File: config.mk
export PLATFORM = asap7
export DESIGN_NAME = mem_access_unit
export DESIGN_NICKNAME = d
export VERILOG_FILES = /design/src/rtl/mem_pkg.sv /design/src/rtl/load_formatter.sv /design/src/rtl/mem_access_unit.sv
export SDC_FILE = /design/constraint.sdc
export NUM_CORES = 1
export LEC_CHECK = 0
export BUFFER_PORTS_ARGS = -buffer_cell BUFx2_ASAP7_75t_R
export CAP_MARGIN = 10
export CORE_MARGIN = 1.5
export CORE_UTILIZATION = 40
export CORNER = BC
export CTS_BUF_LIST = BUFx4_ASAP7_75t_R BUFx8_ASAP7_75t_R
export DETAILED_ROUTE_END_ITERATION = 10
export PLACE_DENSITY = 0.67
export SLEW_MARGIN = 20
export SYNTH_ARGS = -nofsm -noshare
export SYNTH_HDL_FRONTEND = slang
export SYNTH_SLANG_ARGS = --single-unit
File: constraint.sdc
# times in ps, capacitances in fF
create_clock -name clk -period 420 [get_ports clk]
set_clock_uncertainty 20 [all_clocks]
set_input_delay 21 -clock clk [delete_from_list [all_inputs] [get_ports clk]]
set_output_delay 21 -clock clk [all_outputs]
set_load 5 [all_outputs]
File: src/rtl/mem_pkg.sv
// Shared types and constants for the memory-stage access unit.
package mem_pkg;

  typedef enum logic [1:0] {
    IDLE      = 2'd0,
    LOAD_RSP  = 2'd1,
    RMW_MERGE = 2'd2
  } state_e;

  // Encoding of the numberOfByte size flag on both the pipeline and memory side.
  localparam logic MEM_WORD = 1'b1;
  localparam logic MEM_BYTE = 1'b0;

  localparam int BYTE_W = 8;

endpackage

File: src/rtl/load_formatter.sv
// Shapes raw memory read data into the load result: words pass through,
// bytes are zero- or sign-extended from bit 7.
module load_formatter
  import mem_pkg::*;
#(
  parameter int DATA_W = 16
) (
  input  logic [DATA_W-1:0] raw_data,
  input  logic              is_word,
  input  logic              sign_ext,
  output logic [DATA_W-1:0] load_data
);

  // Select pass-through or extended low byte.
  always_comb begin
    if (is_word == MEM_WORD) begin
      load_data = raw_data;
    end else begin
      load_data = {{(DATA_W-BYTE_W){sign_ext & raw_data[BYTE_W-1]}}, raw_data[BYTE_W-1:0]};
    end
  end

endmodule

File: src/rtl/mem_access_unit.sv
// Memory-stage controller: turns EX/MEM load/store requests into data-memory
// controls, performs byte stores as read-modify-write, formats load results
// and stalls the pipeline while a two-cycle access is outstanding.
module mem_access_unit
  import mem_pkg::*;
#(
  parameter int ADDR_W = 16,
  parameter int DATA_W = 16
) (
  input  logic              clk,
  input  logic              rst_n,
  input  logic              ex_valid,
  input  logic              ex_memRead,
  input  logic              ex_memWrite,
  input  logic              ex_numberOfByte,
  input  logic              ex_signExt,
  input  logic [ADDR_W-1:0] ex_address,
  input  logic [DATA_W-1:0] ex_storeData,
  output logic              stall,
  output logic              wb_valid,
  output logic [DATA_W-1:0] wb_loadData,
  output logic              mem_wrEnable,
  output logic              mem_rdEnable,
  output logic [ADDR_W-1:0] mem_address,
  output logic [DATA_W-1:0] mem_in,
  output logic              mem_numberOfByte,
  input  logic [DATA_W-1:0] mem_out
);

  state_e              state_q, state_d;
  logic [ADDR_W-1:0]   addr_q, addr_d;
  logic                word_q, word_d;
  logic                sext_q, sext_d;
  logic [BYTE_W-1:0]   byte_q, byte_d;
  logic                wb_valid_q, wb_valid_d;
  logic [DATA_W-1:0]   wb_data_q, wb_data_d;
  logic [DATA_W-1:0]   fmt_data;
  logic                is_store, is_load;
  logic                wr_en, rd_en, stall_c;

  // A request with both memRead and memWrite set is a store; its read is dropped.
  assign is_store = ex_valid & ex_memWrite;
  assign is_load  = ex_valid & ex_memRead & ~ex_memWrite;

  load_formatter #(.DATA_W(DATA_W)) u_load_formatter (
    .raw_data  (mem_out),
    .is_word   (word_q),
    .sign_ext  (sext_q),
    .load_data (fmt_data)
  );

  // Next-state, latched request and raw memory controls.
  always_comb begin
    // NOTE: every signal gets a default first so no path can infer a latch.
    state_d          = state_q;
    addr_d           = addr_q;
    word_d           = word_q;
    sext_d           = sext_q;
    byte_d           = byte_q;
    wb_valid_d       = 1'b0;
    wb_data_d        = wb_data_q;
    wr_en            = 1'b0;
    rd_en            = 1'b0;
    stall_c          = 1'b0;
    mem_address      = ex_address;
    mem_in           = ex_storeData;
    mem_numberOfByte = MEM_WORD;

    unique case (state_q)
      IDLE: begin
        if (is_store) begin
          if (ex_numberOfByte == MEM_WORD) begin
            wr_en = 1'b1;
          end else begin
            // Fetch the whole word so the neighbouring byte can be written back unchanged.
            rd_en   = 1'b1;
            addr_d  = ex_address;
            byte_d  = ex_storeData[BYTE_W-1:0];
            stall_c = 1'b1;
            state_d = RMW_MERGE;
          end
        end else if (is_load) begin
          rd_en            = 1'b1;
          mem_numberOfByte = ex_numberOfByte;
          addr_d           = ex_address;
          word_d           = ex_numberOfByte;
          sext_d           = ex_signExt;
          stall_c          = 1'b1;
          state_d          = LOAD_RSP;
        end
      end
      LOAD_RSP: begin
        mem_address      = addr_q;
        mem_numberOfByte = word_q;
        wb_data_d        = fmt_data;
        wb_valid_d       = 1'b1;
        state_d          = IDLE;
      end
      RMW_MERGE: begin
        wr_en       = 1'b1;
        mem_address = addr_q;
        mem_in      = {mem_out[DATA_W-1:BYTE_W], byte_q};
        state_d     = IDLE;
      end
      default: state_d = IDLE;
    endcase
  end

  // While reset is held the state is already IDLE, but ex_* may still request
  // an access, so the strobes and stall are masked explicitly.
  assign mem_wrEnable = wr_en & rst_n;
  assign mem_rdEnable = rd_en & rst_n;
  assign stall        = stall_c & rst_n;
  assign wb_valid     = wb_valid_q;
  assign wb_loadData  = wb_data_q;

  // State and latched request registers.
  always_ff @(posedge clk or negedge rst_n) begin
    if (!rst_n) begin
      state_q    <= IDLE;
      addr_q     <= '0;
      word_q     <= 1'b0;
      sext_q     <= 1'b0;
      byte_q     <= '0;
      wb_valid_q <= 1'b0;
      wb_data_q  <= '0;
    end else begin
      // NOTE: non-blocking so every register samples pre-edge values.
      state_q    <= state_d;
      addr_q     <= addr_d;
      word_q     <= word_d;
      sext_q     <= sext_d;
      byte_q     <= byte_d;
      wb_valid_q <= wb_valid_d;
      wb_data_q  <= wb_data_d;
    end
  end

endmodule

File: asap7_excerpts/config.mk
# From asap7/config.mk (excerpt)
# A value set with ?= is a default, which the design's own settings replace.
export DONT_USE_CELLS          = *x1p*_ASAP7* *xp*_ASAP7*
export DONT_USE_CELLS          += SDF* ICG*
export IO_PLACER_H             ?= M4
export IO_PLACER_V             ?= M5
export MIN_ROUTING_LAYER       ?= M2
export MIN_CLK_ROUTING_LAYER   ?= M4
export MAX_ROUTING_LAYER       ?= M7
File: asap7_excerpts/tech.lef
# From asap7/lef/asap7_tech_1x_201209.lef (excerpt)
LAYER M2
  TYPE ROUTING ;
  DIRECTION HORIZONTAL ;
  WIDTH 0.018 ;
  PITCH 0.045 0.036 ;
END M2
LAYER M3
  TYPE ROUTING ;
  DIRECTION VERTICAL ;
  PITCH 0.036 ;
  WIDTH 0.018 ;
END M3
LAYER M4
  TYPE ROUTING ;
  DIRECTION HORIZONTAL ;
  PITCH 0.048 ;
  WIDTH 0.024 ;
END M4
LAYER M5
  TYPE ROUTING ;
  DIRECTION VERTICAL ;
  PITCH 0.048 ;
  WIDTH 0.024 ;
END M5
LAYER M6
  TYPE ROUTING ;
  DIRECTION HORIZONTAL ;
  PITCH 0.064 ;
  WIDTH 0.032 ;
END M6
LAYER M7
  TYPE ROUTING ;
  DIRECTION VERTICAL ;
  PITCH 0.064 ;
  WIDTH 0.032 ;
  TYPE ROUTING ;
  DIRECTION VERTICAL ;
END M7
# From asap7/lef/asap7sc7p5t_28_R_1x_220121a.lef (excerpt)
SITE asap7sc7p5t
  CLASS CORE ;
  SIZE 0.054 BY 0.270 ;
END asap7sc7p5t
File: asap7_excerpts/setRC.tcl
# From asap7/setRC.tcl (excerpt)
# kohm/um and fF/um, for estimates until the routed wires are extracted.
set_layer_rc -layer M2 -resistance 4.62311E-02 -capacitance 1.84542E-01
set_layer_rc -layer M3 -resistance 3.63251E-02 -capacitance 1.53955E-01
set_layer_rc -layer M4 -resistance 2.03083E-02 -capacitance 1.89434E-01
set_layer_rc -layer M5 -resistance 1.93005E-02 -capacitance 1.71593E-01
set_layer_rc -layer M6 -resistance 1.18619E-02 -capacitance 1.76146E-01
set_layer_rc -layer M7 -resistance 1.25311E-02 -capacitance 1.47030E-01
set_wire_rc -signal -resistance 3.23151E-02 -capacitance 1.73323E-01
set_wire_rc -clock -resistance 5.13971E-02 -capacitance 1.44549E-01
File: asap7_excerpts/cells.lib
/* An excerpt, not the whole library; the values are those that the flow read. Cells: for some kinds
   of gate, the type with the most instances after synthesis (run 1). Some cells of the worst setup
   path after synthesis (run 1) are included. Delay tables are given for some arcs of that path, cut
   to the rows and columns near its slews and loads. Units and nominal conditions, the same in each
   file, are given once. Everything else is left out. */
/* asap7/lib/NLDM/asap7sc7p5t_AO_RVT_FF_nldm_211120.lib.gz */
library (asap7sc7p5t_AO_RVT_FF_nldm_211120) {
  delay_model : table_lookup;
  capacitive_load_unit (1,ff);
  leakage_power_unit : "1pW";
  time_unit : "1ps";
  voltage_unit : "1V";
  input_threshold_pct_fall : 50;
  input_threshold_pct_rise : 50;
  nom_temperature : 0;
  nom_voltage : 0.77;
  output_threshold_pct_fall : 50;
  output_threshold_pct_rise : 50;
  slew_lower_threshold_pct_fall : 10;
  slew_lower_threshold_pct_rise : 10;
  slew_upper_threshold_pct_fall : 90;
  slew_upper_threshold_pct_rise : 90;
  operating_conditions (PVT_0P77V_0C) {
    process : 1;
    temperature : 0;
    voltage : 0.77;
  }
  cell (AO21x1_ASAP7_75t_R) {
    area : 0.08748;
    leakage_power () {
      value : 82.0151;
    }
    pin (Y) {
      direction : output;
      function : "(A1 * A2) + (B)";
      max_capacitance : 46.08;
    }
    pin (A1) {
      direction : input;
      capacitance : 0.620008;
    }
    pin (A2) {
      direction : input;
      capacitance : 0.634173;
    }
    pin (B) {
      direction : input;
      capacitance : 0.634463;
    }
  }
}
/* asap7/lib/NLDM/asap7sc7p5t_INVBUF_RVT_FF_nldm_220122.lib.gz */
library (asap7sc7p5t_INVBUF_RVT_FF_nldm_211120) {
  lu_table_template (delay_template_7x7_x1) {
    variable_1 : input_net_transition;
    variable_2 : total_output_net_capacitance;
  }
  cell (BUFx12f_ASAP7_75t_R) {
    area : 0.26244;
    pin (Y) {
      direction : output;
      function : "A";
      max_capacitance : 368.64;
      timing () {
        related_pin : "A";
        timing_sense : positive_unate;
        timing_type : combinational;
        cell_rise (delay_template_7x7_x1) {
          index_1 ("10, 20");
          index_2 ("5.76, 11.52");
          values ( \
            "13.2901, 15.1454", \
            "15.7783, 17.655" \
          );
        }
      }
    }
    pin (A) {
      direction : input;
      capacitance : 2.60175;
    }
  }
  cell (BUFx2_ASAP7_75t_R) {
    area : 0.0729;
    pin (Y) {
      direction : output;
      function : "A";
      max_capacitance : 92.16;
      timing () {
        related_pin : "A";
        timing_sense : positive_unate;
        timing_type : combinational;
        cell_rise (delay_template_7x7_x1) {
          index_1 ("20, 40");
          index_2 ("1.44, 2.88, 5.76");
          values ( \
            "17.1077, 19.4002, 23.4934", \
            "20.8177, 23.184, 27.2907" \
          );
        }
      }
    }
    pin (A) {
      direction : input;
      capacitance : 0.577042;
    }
  }
  cell (BUFx6f_ASAP7_75t_R) {
    area : 0.1458;
    pin (Y) {
      direction : output;
      function : "A";
      max_capacitance : 184.32;
      timing () {
        related_pin : "A";
        timing_sense : positive_unate;
        timing_type : combinational;
        cell_rise (delay_template_7x7_x1) {
          index_1 ("5, 10, 20, 40");
          index_2 ("5.76, 11.52, 23.04");
          values ( \
            "12.8783, 15.8158, 21.211", \
            "14.4453, 17.3573, 22.7503", \
            "17.0001, 19.9247, 25.3504", \
            "20.5212, 23.5191, 28.9429" \
          );
        }
      }
    }
    pin (A) {
      direction : input;
      capacitance : 1.33316;
    }
  }
  cell (INVx1_ASAP7_75t_R) {
    area : 0.04374;
    leakage_power () {
      value : 32.6162;
    }
    pin (Y) {
      direction : output;
      function : "!A";
      max_capacitance : 46.08;
    }
    pin (A) {
      direction : input;
      capacitance : 0.683716;
    }
  }
}
/* asap7/lib/NLDM/asap7sc7p5t_SIMPLE_RVT_FF_nldm_211120.lib.gz */
library (asap7sc7p5t_SIMPLE_RVT_FF_nldm_250407) {
  lu_table_template (delay_template_7x7) {
    variable_1 : input_net_transition;
    variable_2 : total_output_net_capacitance;
  }
  cell (AND3x4_ASAP7_75t_R) {
    area : 0.20412;
    pin (Y) {
      direction : output;
      function : "(A * B * C)";
      max_capacitance : 184.32;
      timing () {
        related_pin : "A";
        timing_sense : positive_unate;
        timing_type : combinational;
        cell_rise (delay_template_7x7) {
          index_1 ("5, 10, 20");
          index_2 ("2.88, 5.76, 11.52");
          values ( \
            "18.9065, 21.8589, 26.7602", \
            "20.2761, 23.2272, 28.1232", \
            "23.0439, 25.983, 30.875" \
          );
        }
      }
    }
    pin (A) {
      direction : input;
      capacitance : 1.08526;
    }
    pin (B) {
      direction : input;
      capacitance : 1.04071;
    }
    pin (C) {
      direction : input;
      capacitance : 1.07619;
    }
  }
  cell (AND4x1_ASAP7_75t_R) {
    area : 0.10206;
    cell_leakage_power : 60.849;
    leakage_power () {
      value : 60.849;
    }
    pin (Y) {
      direction : output;
      function : "(A * B * C * D)";
      max_capacitance : 46.08;
      timing () {
        related_pin : "C";
        timing_sense : positive_unate;
        timing_type : combinational;
        cell_rise (delay_template_7x7) {
          index_1 ("5, 10");
          index_2 ("2.88, 5.76");
          values ( \
            "28.9572, 37.3467", \
            "29.7015, 38.0986" \
          );
        }
      }
    }
    pin (A) {
      direction : input;
      capacitance : 0.65759;
    }
    pin (B) {
      direction : input;
      capacitance : 0.613859;
    }
    pin (C) {
      direction : input;
      capacitance : 0.612111;
    }
    pin (D) {
      direction : input;
      capacitance : 0.630056;
    }
  }
  cell (NAND2x1_ASAP7_75t_R) {
    area : 0.08748;
    cell_leakage_power : 73.0228;
    leakage_power () {
      value : 73.0228;
    }
    pin (Y) {
      direction : output;
      function : "(!A) + (!B)";
      max_capacitance : 46.08;
    }
    pin (A) {
      direction : input;
      capacitance : 1.07898;
    }
    pin (B) {
      direction : input;
      capacitance : 1.08055;
    }
  }
}
/* asap7/lib/NLDM/asap7sc7p5t_SEQ_RVT_FF_nldm_220123.lib */
library (asap7sc7p5t_SEQ_RVT_FF_nldm_220123) {
  lu_table_template (delay_template_7x7) {
    variable_1 : input_net_transition;
    variable_2 : total_output_net_capacitance;
  }
  cell (DFFASRHQNx1_ASAP7_75t_R) {
    area : 0.37908;
    leakage_power () {
      value : 190.671;
    }
    pin (QN) {
      direction : output;
      function : "IQN";
      max_capacitance : 46.08;
      timing () {
        related_pin : "CLK";
        timing_sense : non_unate;
        timing_type : rising_edge;
        cell_rise (delay_template_7x7) {
          index_1 ("5, 10");
          index_2 ("0.72, 1.44");
          values ( \
            "36.9439, 40.4758", \
            "38.459, 42.001" \
          );
        }
      }
    }
    pin (CLK) {
      direction : input;
      capacitance : 0.503152;
    }
    pin (D) {
      direction : input;
      capacitance : 0.623429;
    }
    pin (RESETN) {
      direction : input;
      capacitance : 0.802909;
    }
    pin (SETN) {
      direction : input;
      capacitance : 1.16446;
    }
    ff (IQN,IQNN) {
      clear : "!SETN";
      clocked_on : "CLK";
      next_state : "!D";
      preset : "!RESETN";
    }
  }
}
-- After elaboration in Yosys (flattened, before gate mapping)
Cells that the tools add are included.
- bits of input ports: 55
- output and inout port bits: 53
- flip-flop bits (word level): 45
- word-level logic and storage cells: 49
- bitwise gates (word level): 9
- multiplexer cells: 21
- reductions and logical operators: 7
- equal/unequal tests: 5
- operators by type and width (operator ; count):
    two-way mux 16 bit ; 6
    two-way mux 1 bit ; 9
    AND reduction 3 bit ; 3
    two-way mux 2 bit ; 4
    bitwise AND 1 bit ; 6
    inequality test 3 bit (second input constant) ; 2
    case mux 1 bit (2 select lines) ; 2
    inverter 1 bit ; 3
    equality test 2 x 1 -> 1 bit (second input constant) ; 1
    equality test 2 bit (second input constant) ; 1
    logical NOT 2 bit ; 1
    inequality test 2 bit (second input constant) ; 1
    AND reduction 2 bit ; 1
    nonzero test 2 bit ; 1
    OR reduction 2 bit ; 1

-- Longest topological paths before layout
Gate-level depths: netlist (run 1).
- depth after elaboration: 6
- depth in mapped cells: 6
- gate-level depth less buffers: 4

-- Cells and area by module
A second synthesis (run 1) with hierarchy kept.
- cells, all modules: 303
- area, all modules: 38.827 sq um
- modules (own cells, without submodules) (module ; area an instance (sq um) ; instances ; sequential area each (sq um) ; cells each):
    mem_access_unit ; 36.581 ; 1 ; 17.059 ; 277
    load_formatter ; 2.245 ; 1 ; 0.000 ; 26

-- Least setup slack after synthesis (run 1)
No wires, ideal clock.
- path kind: register to output
- from: register state_q[1]
- to: output port stall
- slack: 207.8 ps
- arrival: 171.2 ps
- data required time: 379.0 ps
- path buffers: 4
- stages on the path, launching flop included: 7
- cell sequence: DFFASRHQNx1 > BUFx6f > AND3x4 > BUFx12f > BUFx6f > AND4x1 > BUFx2
- longest elaborated chain between the ends: 3
- RTL lines (element ; RTL line ; source):
    start, declared ; mem_access_unit.sv:30 ; state_e state_q, state_d;
    start signal, assigned ; mem_access_unit.sv:129 ; state_q <= state_d;
    logical NOT 2 bit ; - ;
    two-way mux 1 bit ; - ;
    bitwise AND 1 bit ; - ;
    end, declared ; mem_access_unit.sv:19 ; output logic stall,
Every way passes these cells.

-- Worst setup path in the final report (run 1)
- from: register state_q[0]
- to: output port mem_numberOfByte
- longest elaborated chain between the ends: 2
- elaborated cells on any way between the ends: 3
- those cells by class: 1 x eq/ne; 1 x mux; 1 x reduce/logical
- RTL lines (element ; RTL line ; source):
    equality test 2 x 1 -> 1 bit or logical NOT 2 bit (tied branches) ; mem_access_unit.sv:69 ; unique case (state_q)
    case mux 1 bit (2 select lines) (*) ; mem_access_unit.sv:69 ;
    end, declared ; mem_access_unit.sv:26 ; output logic mem_numberOfByte,
Mark *: on every way between the ends. The rest lies on a longest branch, timed or not.

-- Use of the excerpt's cells after synthesis (run 1)
- instances and area (cell type ; count ; area of all instances (sq um)):
    AO21x1 ; 48 ; 4.199
    INVx1 ; 46 ; 2.012
    DFFASRHQNx1 ; 45 ; 17.059
    AND4x1 ; 27 ; 2.756
    NAND2x1 ; 19 ; 1.662
    BUFx2 ; 13 ; 0.948
    BUFx6f ; 3 ; 0.437
    BUFx12f ; 1 ; 0.262
    AND3x4 ; 1 ; 0.204
    other types (15) ; 84 ; 9.025
    total ; 287 ; 38.564

-- Cell delays on the worst setup path before layout (run 1)
No wires, ideal clock.
- path kind: register to output
- clock arrival at the launching flip-flop: 0.0 ps
- arcs (cell type ; timing arc ; transitions ; input slew (ps) ; fanout ; load capacitance (fF) ; arc delay (ps)):
    DFFASRHQNx1 ; CLK->QN ; rise->rise ; 0.0 ; 1 ; 1.33 ; 38.4
    BUFx6f ; A->Y ; rise->rise ; 17.7 ; 10 ; 8.08 ; 17.6
    AND3x4 ; A->Y ; rise->rise ; 11.7 ; 3 ; 4.68 ; 22.6
    BUFx12f ; A->Y ; rise->rise ; 13.6 ; 10 ; 8.41 ; 15.0
    BUFx6f ; A->Y ; rise->rise ; 8.7 ; 10 ; 6.12 ; 14.2
    AND4x1 ; C->Y ; rise->rise ; 9.5 ; 2 ; 5.58 ; 37.5
    BUFx2 ; A->Y ; rise->rise ; 38.3 ; 1 ; 5.00 ; 25.9
- arrival: 171.2 ps
- data required time: 379.0 ps
- slack: 207.8 ps

==> results of run 1 <==
==> cell type report <==
| class | count | area, um2 |
|---|---|---|
| Fill cell | 556 | 35.9 |
| Multi-Input combinational cell | 170 | 17.2 |
| Sequential cell | 45 | 17.1 |
| Timing Repair Buffer | 209 | 15.2 |
| Inverter | 50 | 2.25 |
| Tap cell | 70 | 2.04 |
| Tie cell | 45 | 1.97 |
| Clock buffer | 5 | 0.510 |
| Clock inverter | 3 | 0.204 |
==> worst min-delay path: stages <==
cell and delay (ps):
BUFx2 10, BUFx2 13, BUFx2 12, AND4x1 10, AO21x1 12
==> how the worst max path moves through the flow <==
stage | start | endpoint
5_1_grt | state_q[0]$_DFFE_PN0P_ | mem_numberOfByte
3_3_place_gp | state_q[0]$_DFFE_PN0P_ | mem_numberOfByte
6_report | state_q[0]$_DFFE_PN0P_ | mem_numberOfByte
4_1_cts | state_q[0]$_DFFE_PN0P_ | mem_numberOfByte
2_1_floorplan | state_q[1]$_DFFE_PN0P_ | stall
3_5_place_dp | state_q[0]$_DFFE_PN0P_ | mem_numberOfByte
==> logic make-up after synthesis <==
family | Yosys count
other | 1
buffers and inverters | 71
AND/OR/NAND/NOR | 85
flip-flops | 45
AO/OA/AOI/OAI | 84
XOR/XNOR | 1
==> metrics by stage <==
step           cell area (um2)  power, mW  std cells
2_1_floorplan             40.5      0.352        331
3_3_place_gp              48.3      0.404        487
3_5_place_dp              48.3      0.405        487
4_1_cts                   56.4      0.509        596
5_1_grt                   56.5      0.525        597
6_report                  56.5      0.508        597
==> state kept, by name (all words and copies together) (netlist names) <==
register,cells
sext_q,1
word_q,1
addr_q,16
byte_q,8
wb_loadData,16
wb_valid,1
state_q,2
==> power groups by stage <==
stage / Combinational (mW) / Sequential [mW] / Clock (mW)
floorplan: 0.159 / 0.194 / 0
global placement: 0.207 / 0.197 / 0
detailed placement: 0.208 / 0.197 / 0
CTS: 0.229 / 0.193 / 0.0876
global route: 0.239 / 0.194 / 0.0917
finish: 0.229 / 0.193 / 0.0865
==> cell usage in the layout, fill, tap and decap left out, drive strengths merged <==
cell type	count
BUF	214
NAND3	3
AND2	8
TIEHI	45
OA21	17
DFFASRHQN	45
AND3	26
OR3	1
AO21	57
XOR2	1
OR2	1
AOI22	1
INV	53
AND4	27
NAND2	19
OA211	1
OA31	8
==> metal layers <==
metal  GRT usage [%]  wire (um)  part of all wire [%]
M2              16.0        378                    37
M3              15.4        490                    48
M4              2.68        101                   9.9
M5              2.51         53                   5.2
M6                 0          0                     0
M7                 0          0                     0
==> results.cfg, run 1 <==
[run_status]
status = finished, final reports clean

[yosys]
synth_xor_area_share_pct = 0.416
synth_warnings = 1
ys_seq_area_share_pct = 44.2
yosysMostFrequentCell = AO21x1
synth_area_um2 = 38.6
avgSynthCellArea_um2 = 0.134
synthSimpleGateAreaFrac_pct = 21.2
synth_area_leader_cell = DFFASRHQNx1
synth_comb_area_leader = compound AO/OA/AOI/OAI gates
yosys-top-cells-area = DFFASRHQNx1 44%, AO21x1 11%, AND4x1 7.1%
synth_fa_ha_area_share_pct = 0
synth_async_sr_flop_share_pct = 100
synthTopCellsByCount = 48 x AO21x1, 46 x INVx1, 45 x DFFASRHQNx1
synth_top_cell_area_share_pct = 44.2
synth-seq-cells = 45
ys_types = 24
synthFlopType = DFFASRHQNx1
synth_compound_area_share_pct = 23.0
syn-instance-count = 287

[layout]
drive_above_1_share_pct = 50.7
final_nets = 581
antenna_cells = 0
syn2layout_area_growth_pct = 46.4
utilization_pct = 61.1

[critical_path]
path_max_fanout = 22
critPathKind = reg2out
end_kind = primary output
timing.rr.start = state_q[0]$_DFFE_PN0P_
crit_cells = 5
crit_family = flip-flops
worst_r2r_path_depth = 3
crit_buf_inv = 3
start_kind = flop
reg2reg_slack_ps = 138
worst_path_largest_cell_delay_ps = 93
cp_common_cell = INVx2
critical_path.cell_chain = INVx2 -> NAND2x1 -> INVx2 -> AOI22x1 -> BUFx2
crit_slowest_cell = DFFASRHQNx1
r2r_end = wb_loadData[8]$_DFFE_PN0P_
cp.required_ps = 379
arrival_ps = 303

[clocking]
cts_tree = built
cts_root_buf = BUFx4
hold_buffers = 101
htreeDepth = 2
cts.sinks = 45
clkLatencyLatePin_ps = 43
numCtsBuffers = 5
clockBufferDepth = 2
cts.clk_slew.worst_paths_ps = 21
post-cts-setup-buffers = 0
post_cts_resized = 0

[sta]
rsz0062_at_grt = false
finalSetupViolCount = 0
setup_ws_ps = 76.1
maxSlewHeadroom_pct = 53.3
tightest_slew_ps = 149
setup_tns_ps = 0
timing.hold.ws_ps = 1.47
post-route-period-util_pct = 81.9
fmax_ghz = 2.91
slew_viol_final = 0
hold_viol = 0
fin_crit_ps = 344

[power_and_ir_drop]
p_int_mw = 0.314
switching_power_mw = 0.194
p_leak_nw = 27.2
power_frac_clock_pct = 17.0
p_comb_share_pct = 45.0
switching_share_pct = 38.2
vdd.ir_drop.worst_mv = 2.65
powerDensity_nw_per_um2 = 9000
seqPwrFrac_pct = 38.0

[hold_path]
hp-class = in2reg
min_from = ex_address[14]
holdPathStages = 5
worstHoldEndpoint = addr_q[14]$_DFFE_PN0P_

[place]
place_ws_ps = 129
dp_hpwl_um = 711
io_buffers = 107
gp_congestion = 0.527

[floorplan]
die_y_um = 12.8
die_w_um = 12.8
io_pins = 108
initial_core_util_pct = 41.8
die_area_um2 = 164
rows = 35
design.core.area_um2 = 92.4

[route]
firstDrtPassIters = 2
num_vias = 3678
ant_nets = 0
routed_wirelength_um = 1020
viasPerCell = 6.16
drt-wirelength-per-cell_um = 1.72
drc = 0
drtIter0Drc = 79

[global_routing]
grt_pass1_vias = 3602
grt_max_degree = 46
gr-total-overflow = 0
grt_pass1_wl_um = 1650
grt_usage_pct = 7.52

[job]
max_cap_violations = 0
No activity file was read; power rests on OpenSTA's default activity.
==> run 2, diff against run 1 <==
==> constraint.sdc (replaced) <==
# times in ps, capacitances in fF
create_clock -name clk -period 355 [get_ports clk]
set_clock_uncertainty 20 [all_clocks]
set_input_delay 17.75 -clock clk [delete_from_list [all_inputs] [get_ports clk]]
set_output_delay 17.75 -clock clk [all_outputs]
set_load 5 [all_outputs]
==> results.cfg, run 2 (synthesized netlist as in run 1, its figures left out) <==
[global_routing]
gr-total-overflow = 0
grtUsagem2_pct = 16.5
grt_max_degree = 33
use_m3_pct = 14.8
busiest_layer = M2
grt_usage_pct = 7.48
grt_pass1_vias = 3495
grt_pass1_wl_um = 1630
grtUsagem4_pct = 2.61

[route]
drtIter0Drc = 81
ant_nets = 0
num_vias = 3658
viasPerCell = 5.94
drt-wirelength-per-cell_um = 1.69
routed_wirelength_um = 1040
firstDrtPassIters = 3
drc = 0

[sta]
hold_viol = 0
finalSetupViolCount = 0
timing.hold.ws_ps = 1.01
slew_viol_final = 0
setup_tns_ps = 0
fmax_ghz = 3.08
rsz0062_at_grt = false
tightest_slew_ps = 118
fin_crit_ps = 324
post-route-period-util_pct = 91.4
maxSlewHeadroom_pct = 63.1

[clocking]
numCtsBuffers = 5
clockBufferDepth = 2
hold_buffers = 101
post_cts_resized = 0
cts.clk_slew.worst_paths_ps = 19
post-cts-setup-buffers = 0
cts_root_buf = BUFx4
clkLatencyLatePin_ps = 42
cts_tree = built
htreeDepth = 2
cts.sinks = 45

[critical_path]
r2r_end = addr_q[10]$_DFFE_PN0P_
timing.rr.start = state_q[1]$_DFFE_PN0P_
path_max_fanout = 19
arrival_ps = 287
critical_path.cell_chain = INVx2 -> NAND2x1 -> AO21x1 -> BUFx2
cp.required_ps = 317
worst_path_largest_cell_delay_ps = 88
crit_slowest_cell = DFFASRHQNx1
end_kind = primary output
critPathKind = reg2out
worst_r2r_path_depth = 3
start_kind = flop
reg2reg_slack_ps = 92

[floorplan]
die_area_um2 = 164
rows = 35
initial_core_util_pct = 41.8
die_y_um = 12.8
design.core.area_um2 = 92.4
die_w_um = 12.8
io_pins = 108

[hold_path]
worstHoldEndpoint = wb_loadData[3]$_DFFE_PN0P_
holdPathStages = 5
min_from = mem_out[3]
hp-class = in2reg

[layout]
syn2layout_area_growth_pct = 50.6
layout_common_cells = 226 x BUFx2, 48 x AO21x1, 46 x INVx1
drive_above_1_share_pct = 52.4
layout_commonest_cell = BUFx2
final_nets = 600
antenna_cells = 0
fillers = 487

[power_and_ir_drop]
p_leak_nw = 28.5
powerDensity_nw_per_um2 = 10700
vdd.ir_drop.worst_mv = 3.56

[place]
gp_congestion = 0.525
io_buffers = 107
dp_hpwl_um = 706

[job]
max_cap_violations = 0

[run_status]
status = finished, final reports clean
run 2: cell types whose count changed in the layout (fill, tap and decap cells not counted):
cell,change
BUFx2,+17
BUFx3,+2
BUFx8,+2
INVx3,-2
run 2: per-layer routing:
| layer | wire length (um) | up-vias |
|---|---|---|
| M7 | 0 | - |
| M6 | 0 | 0 |
| M5 | 54 | 0 |
| M4 | 106 | 62 |
| M3 | 503 | 236 |
| M2 | 375 | 1923 |
| M1 | - | 1437 |
run 2: how the worst max path moves through the flow:
| stage | start | endpoint | cells after the start | slack [ps] |
|---|---|---|---|---|
| 3_3_place_gp | state_q[1]$_DFFE_PN0P_ | mem_in[4] | 4 | 88 |
| 4_1_cts | state_q[1]$_DFFE_PN0P_ | mem_in[7] | 4 | 32 |
| 2_1_floorplan | state_q[1]$_DFFE_PN0P_ | stall | 6 | 146 |
| 3_5_place_dp | state_q[1]$_DFFE_PN0P_ | mem_in[7] | 4 | 80 |
| 5_1_grt | state_q[1]$_DFFE_PN0P_ | mem_in[4] | 4 | 18 |
| 6_report | state_q[1]$_DFFE_PN0P_ | mem_in[3] | 4 | 31 |
run 2: report_power, final:
group / internal [mW] / leakage [nW] / switching, mW / total (mW)
Combinational: 0.128 / 22.7 / 0.147 / 0.275
Clock: 0.0600 / 0.718 / 0.0612 / 0.121
Sequential: 0.208 / 5.15 / 0.0191 / 0.227
run 2: area by class of cell:
type | count | area (um2) | share of cell area [%]
clock buffers | 7 | 0.860 | 1.48
clock inverters | 1 | 0.0583 | 0.100
inverters | 50 | 2.25 | 3.87
multi-input cells | 170 | 17.2 | 29.6
flip-flops and latches | 45 | 17.1 | 29.4
well taps | 70 | 2.04 | 3.51
tie cells | 45 | 1.97 | 3.39
repair buffers | 228 | 16.7 | 28.7
run 2: metrics by stage:
stage	cells	area [um2]	util, %	power [mW]	worst slack (ps)
detailed placement	489	48.5	52.5	0.479	79.9
CTS	598	56.8	61.5	0.621	32.3
global placement	489	48.5	52.5	0.478	88.0
global route	616	58.1	62.9	0.644	18.1
finish	616	58.1	62.9	0.624	30.5
floorplan	331	40.5	-	0.417	146
run 2: critical path: cells and delay by family, from the launching register on:
family          cells  cell delay [ps]
compound gates      1               23
buf+inv             2               65
flops               1               88
simple gates        1               62
==> run 3, diff against run 2 <==
--- a/config.mk
+++ b/config.mk
@@ -7,12 +7,12 @@
 export LEC_CHECK = 0
 export BUFFER_PORTS_ARGS = -buffer_cell BUFx2_ASAP7_75t_R
 export CAP_MARGIN = 10
-export CORE_MARGIN = 1.5
+export CORE_MARGIN = 0.5
 export CORE_UTILIZATION = 40
 export CORNER = BC
 export CTS_BUF_LIST = BUFx4_ASAP7_75t_R BUFx8_ASAP7_75t_R
 export DETAILED_ROUTE_END_ITERATION = 10
-export PLACE_DENSITY = 0.67
+export PLACE_DENSITY = 0.71
 export SLEW_MARGIN = 20
 export SYNTH_ARGS = -nofsm -noshare
 export SYNTH_HDL_FRONTEND = slang
==> results.cfg, run 3 (synthesized netlist as in run 1, its figures left out) <==
[run_status]
status = complete, but fails checks
violations = negative hold slack

[layout]
syn2layout_area_growth_pct = 47.9
utilization_pct = 60.1
layout_commonest_cell = BUFx2
fillers = 519
regArea_um2 = 17.1
multi_input_area_um2 = 17.2
layout_common_cells = 213 x BUFx2, 48 x AO21x1, 46 x INVx1
antenna_cells = 0
drive_above_1_share_pct = 51.1
final_nets = 587
stdcell_count = 604

[power_and_ir_drop]
power_frac_clock_pct = 18.1
seqPwrFrac_pct = 37.3
power.total_mw = 0.609
switching_share_pct = 36.3
p_leak_nw = 27.7
p_int_mw = 0.388
vdd.ir_drop.worst_mv = 3.17
switching_power_mw = 0.221
powerDensity_nw_per_um2 = 10700
p_comb_share_pct = 44.6

[route]
wl_m4_um = 80
wl_m3_um = 485
firstDrtPassIters = 4
drt-wirelength-per-cell_um = 1.56
drtIter0Drc = 53
ant_nets = 0
drc = 0
routed_wirelength_um = 942
viasPerCell = 6.09
wl_m2_um = 337
num_vias = 3678

[sta]
slew_viol_final = 0
maxSlewHeadroom_pct = 62.3
finalSetupViolCount = 0
fin_crit_ps = 321
tightest_slew_ps = 121
post-route-period-util_pct = 90.3
setup_ws_ps = 34.4
fmax_ghz = 3.12
rsz0062_at_grt = false
hold_viol = 4
timing.hold.ws_ps = -1.09
setup_tns_ps = 0

[clocking]
numCtsBuffers = 5
cts_tree = built
post-cts-setup-buffers = 0
clkLatencyLatePin_ps = 41
htreeDepth = 2
cts.clk_slew.worst_paths_ps = 18
clockBufferDepth = 2
hold_buffers = 102
cts_root_buf = BUFx4
cts.sinks = 45
post_cts_resized = 0

[floorplan]
die_area_um2 = 117
die_w_um = 10.8
design.core.area_um2 = 95.0
initial_core_util_pct = 40.6
die_y_um = 10.8
rows = 36
io_pins = 108

[place]
place_ws_ps = 82.1
gp_congestion = 0.539
dp_cells = 491
dp_hpwl_um = 625
io_buffers = 107

[critical_path]
arrival_ps = 283
crit_slowest_cell = DFFASRHQNx1
cp.required_ps = 317
worst_path_largest_cell_delay_ps = 87
path_max_fanout = 19
crit_buf_inv = 2
critPathKind = reg2out
crit_family = flip-flops
start_kind = flop
end_kind = primary output
critical_path.cell_chain = INVx2 -> NAND2x1 -> AO21x1 -> BUFx2

[hold_path]
hp-class = in2async

[global_routing]
grt_max_degree = 33
grt_pass1_vias = 3528
grt_pass1_wl_um = 1510
grt_usage_pct = 10.1
gr-total-overflow = 0

[job]
max_cap_violations = 0
==> run 3: worst register-to-register path, stage by stage (launching register included) <==
cell and delay [ps]:
DFFASRHQNx1 85, AND3x4 54, NAND3x1 56, AO21x2 31
==> run 3: layer usage <==
layer	up-vias	global-route usage (%)	share of wire (%)
M6	0	0	0
M7	-	0	0
M1	1410	-	-
M5	0	2.62	4.1
M3	226	21.7	51
M4	72	2.57	8.5
M2	1970	21.8	36
==> run 3: power groups by stage <==
| stage | combinational [mW] | sequential [mW] | clock [mW] |
|---|---|---|---|
| global placement | 0.244 | 0.231 | 0 |
| finish | 0.272 | 0.227 | 0.110 |
| floorplan | 0.188 | 0.229 | 0 |
| detailed placement | 0.246 | 0.232 | 0 |
| global route | 0.282 | 0.229 | 0.115 |
| CTS | 0.270 | 0.228 | 0.111 |
==> run 3: stage by stage <==
stage	hold WS, ps	cell area [um2]
after floorplan	-19.2	40.5
final	-1.09	57.1
after global placement	8.64	48.5
after detailed placement	8.66	48.5
after global routing	0.234	57.1
after CTS	-16.0	56.8
==> run 3: cell type report <==
cell class	instances	share of cell area, %
repair buffers	215	27.5
well taps	72	3.68
tie cells	45	3.45
inverters	50	3.94
multi-input cells	170	30.1
flip-flops and latches	45	29.9
clock buffers	7	1.38
==> run 3: worst paths after layout <==
check	from	endpoint	slack (ps)	cells past startpoint
hold / removal	rst_n	addr_q[11]$_DFFE_PN0P_	-1	4
max in group asynchronous	rst_n	wb_valid$_DFF_PN0_	294	4
min in group clk	mem_out[0]	wb_loadData[0]$_DFFE_PN0P_	0.4	5
hold reg to reg	wb_loadData[3]$_DFFE_PN0P_	wb_loadData[3]$_DFFE_PN0P_	28	2
setup / recovery	state_q[1]$_DFFE_PN0P_	mem_in[12]	34	4
setup reg to reg	state_q[1]$_DFFE_PN0P_	addr_q[2]$_DFFE_PN0P_	96	3
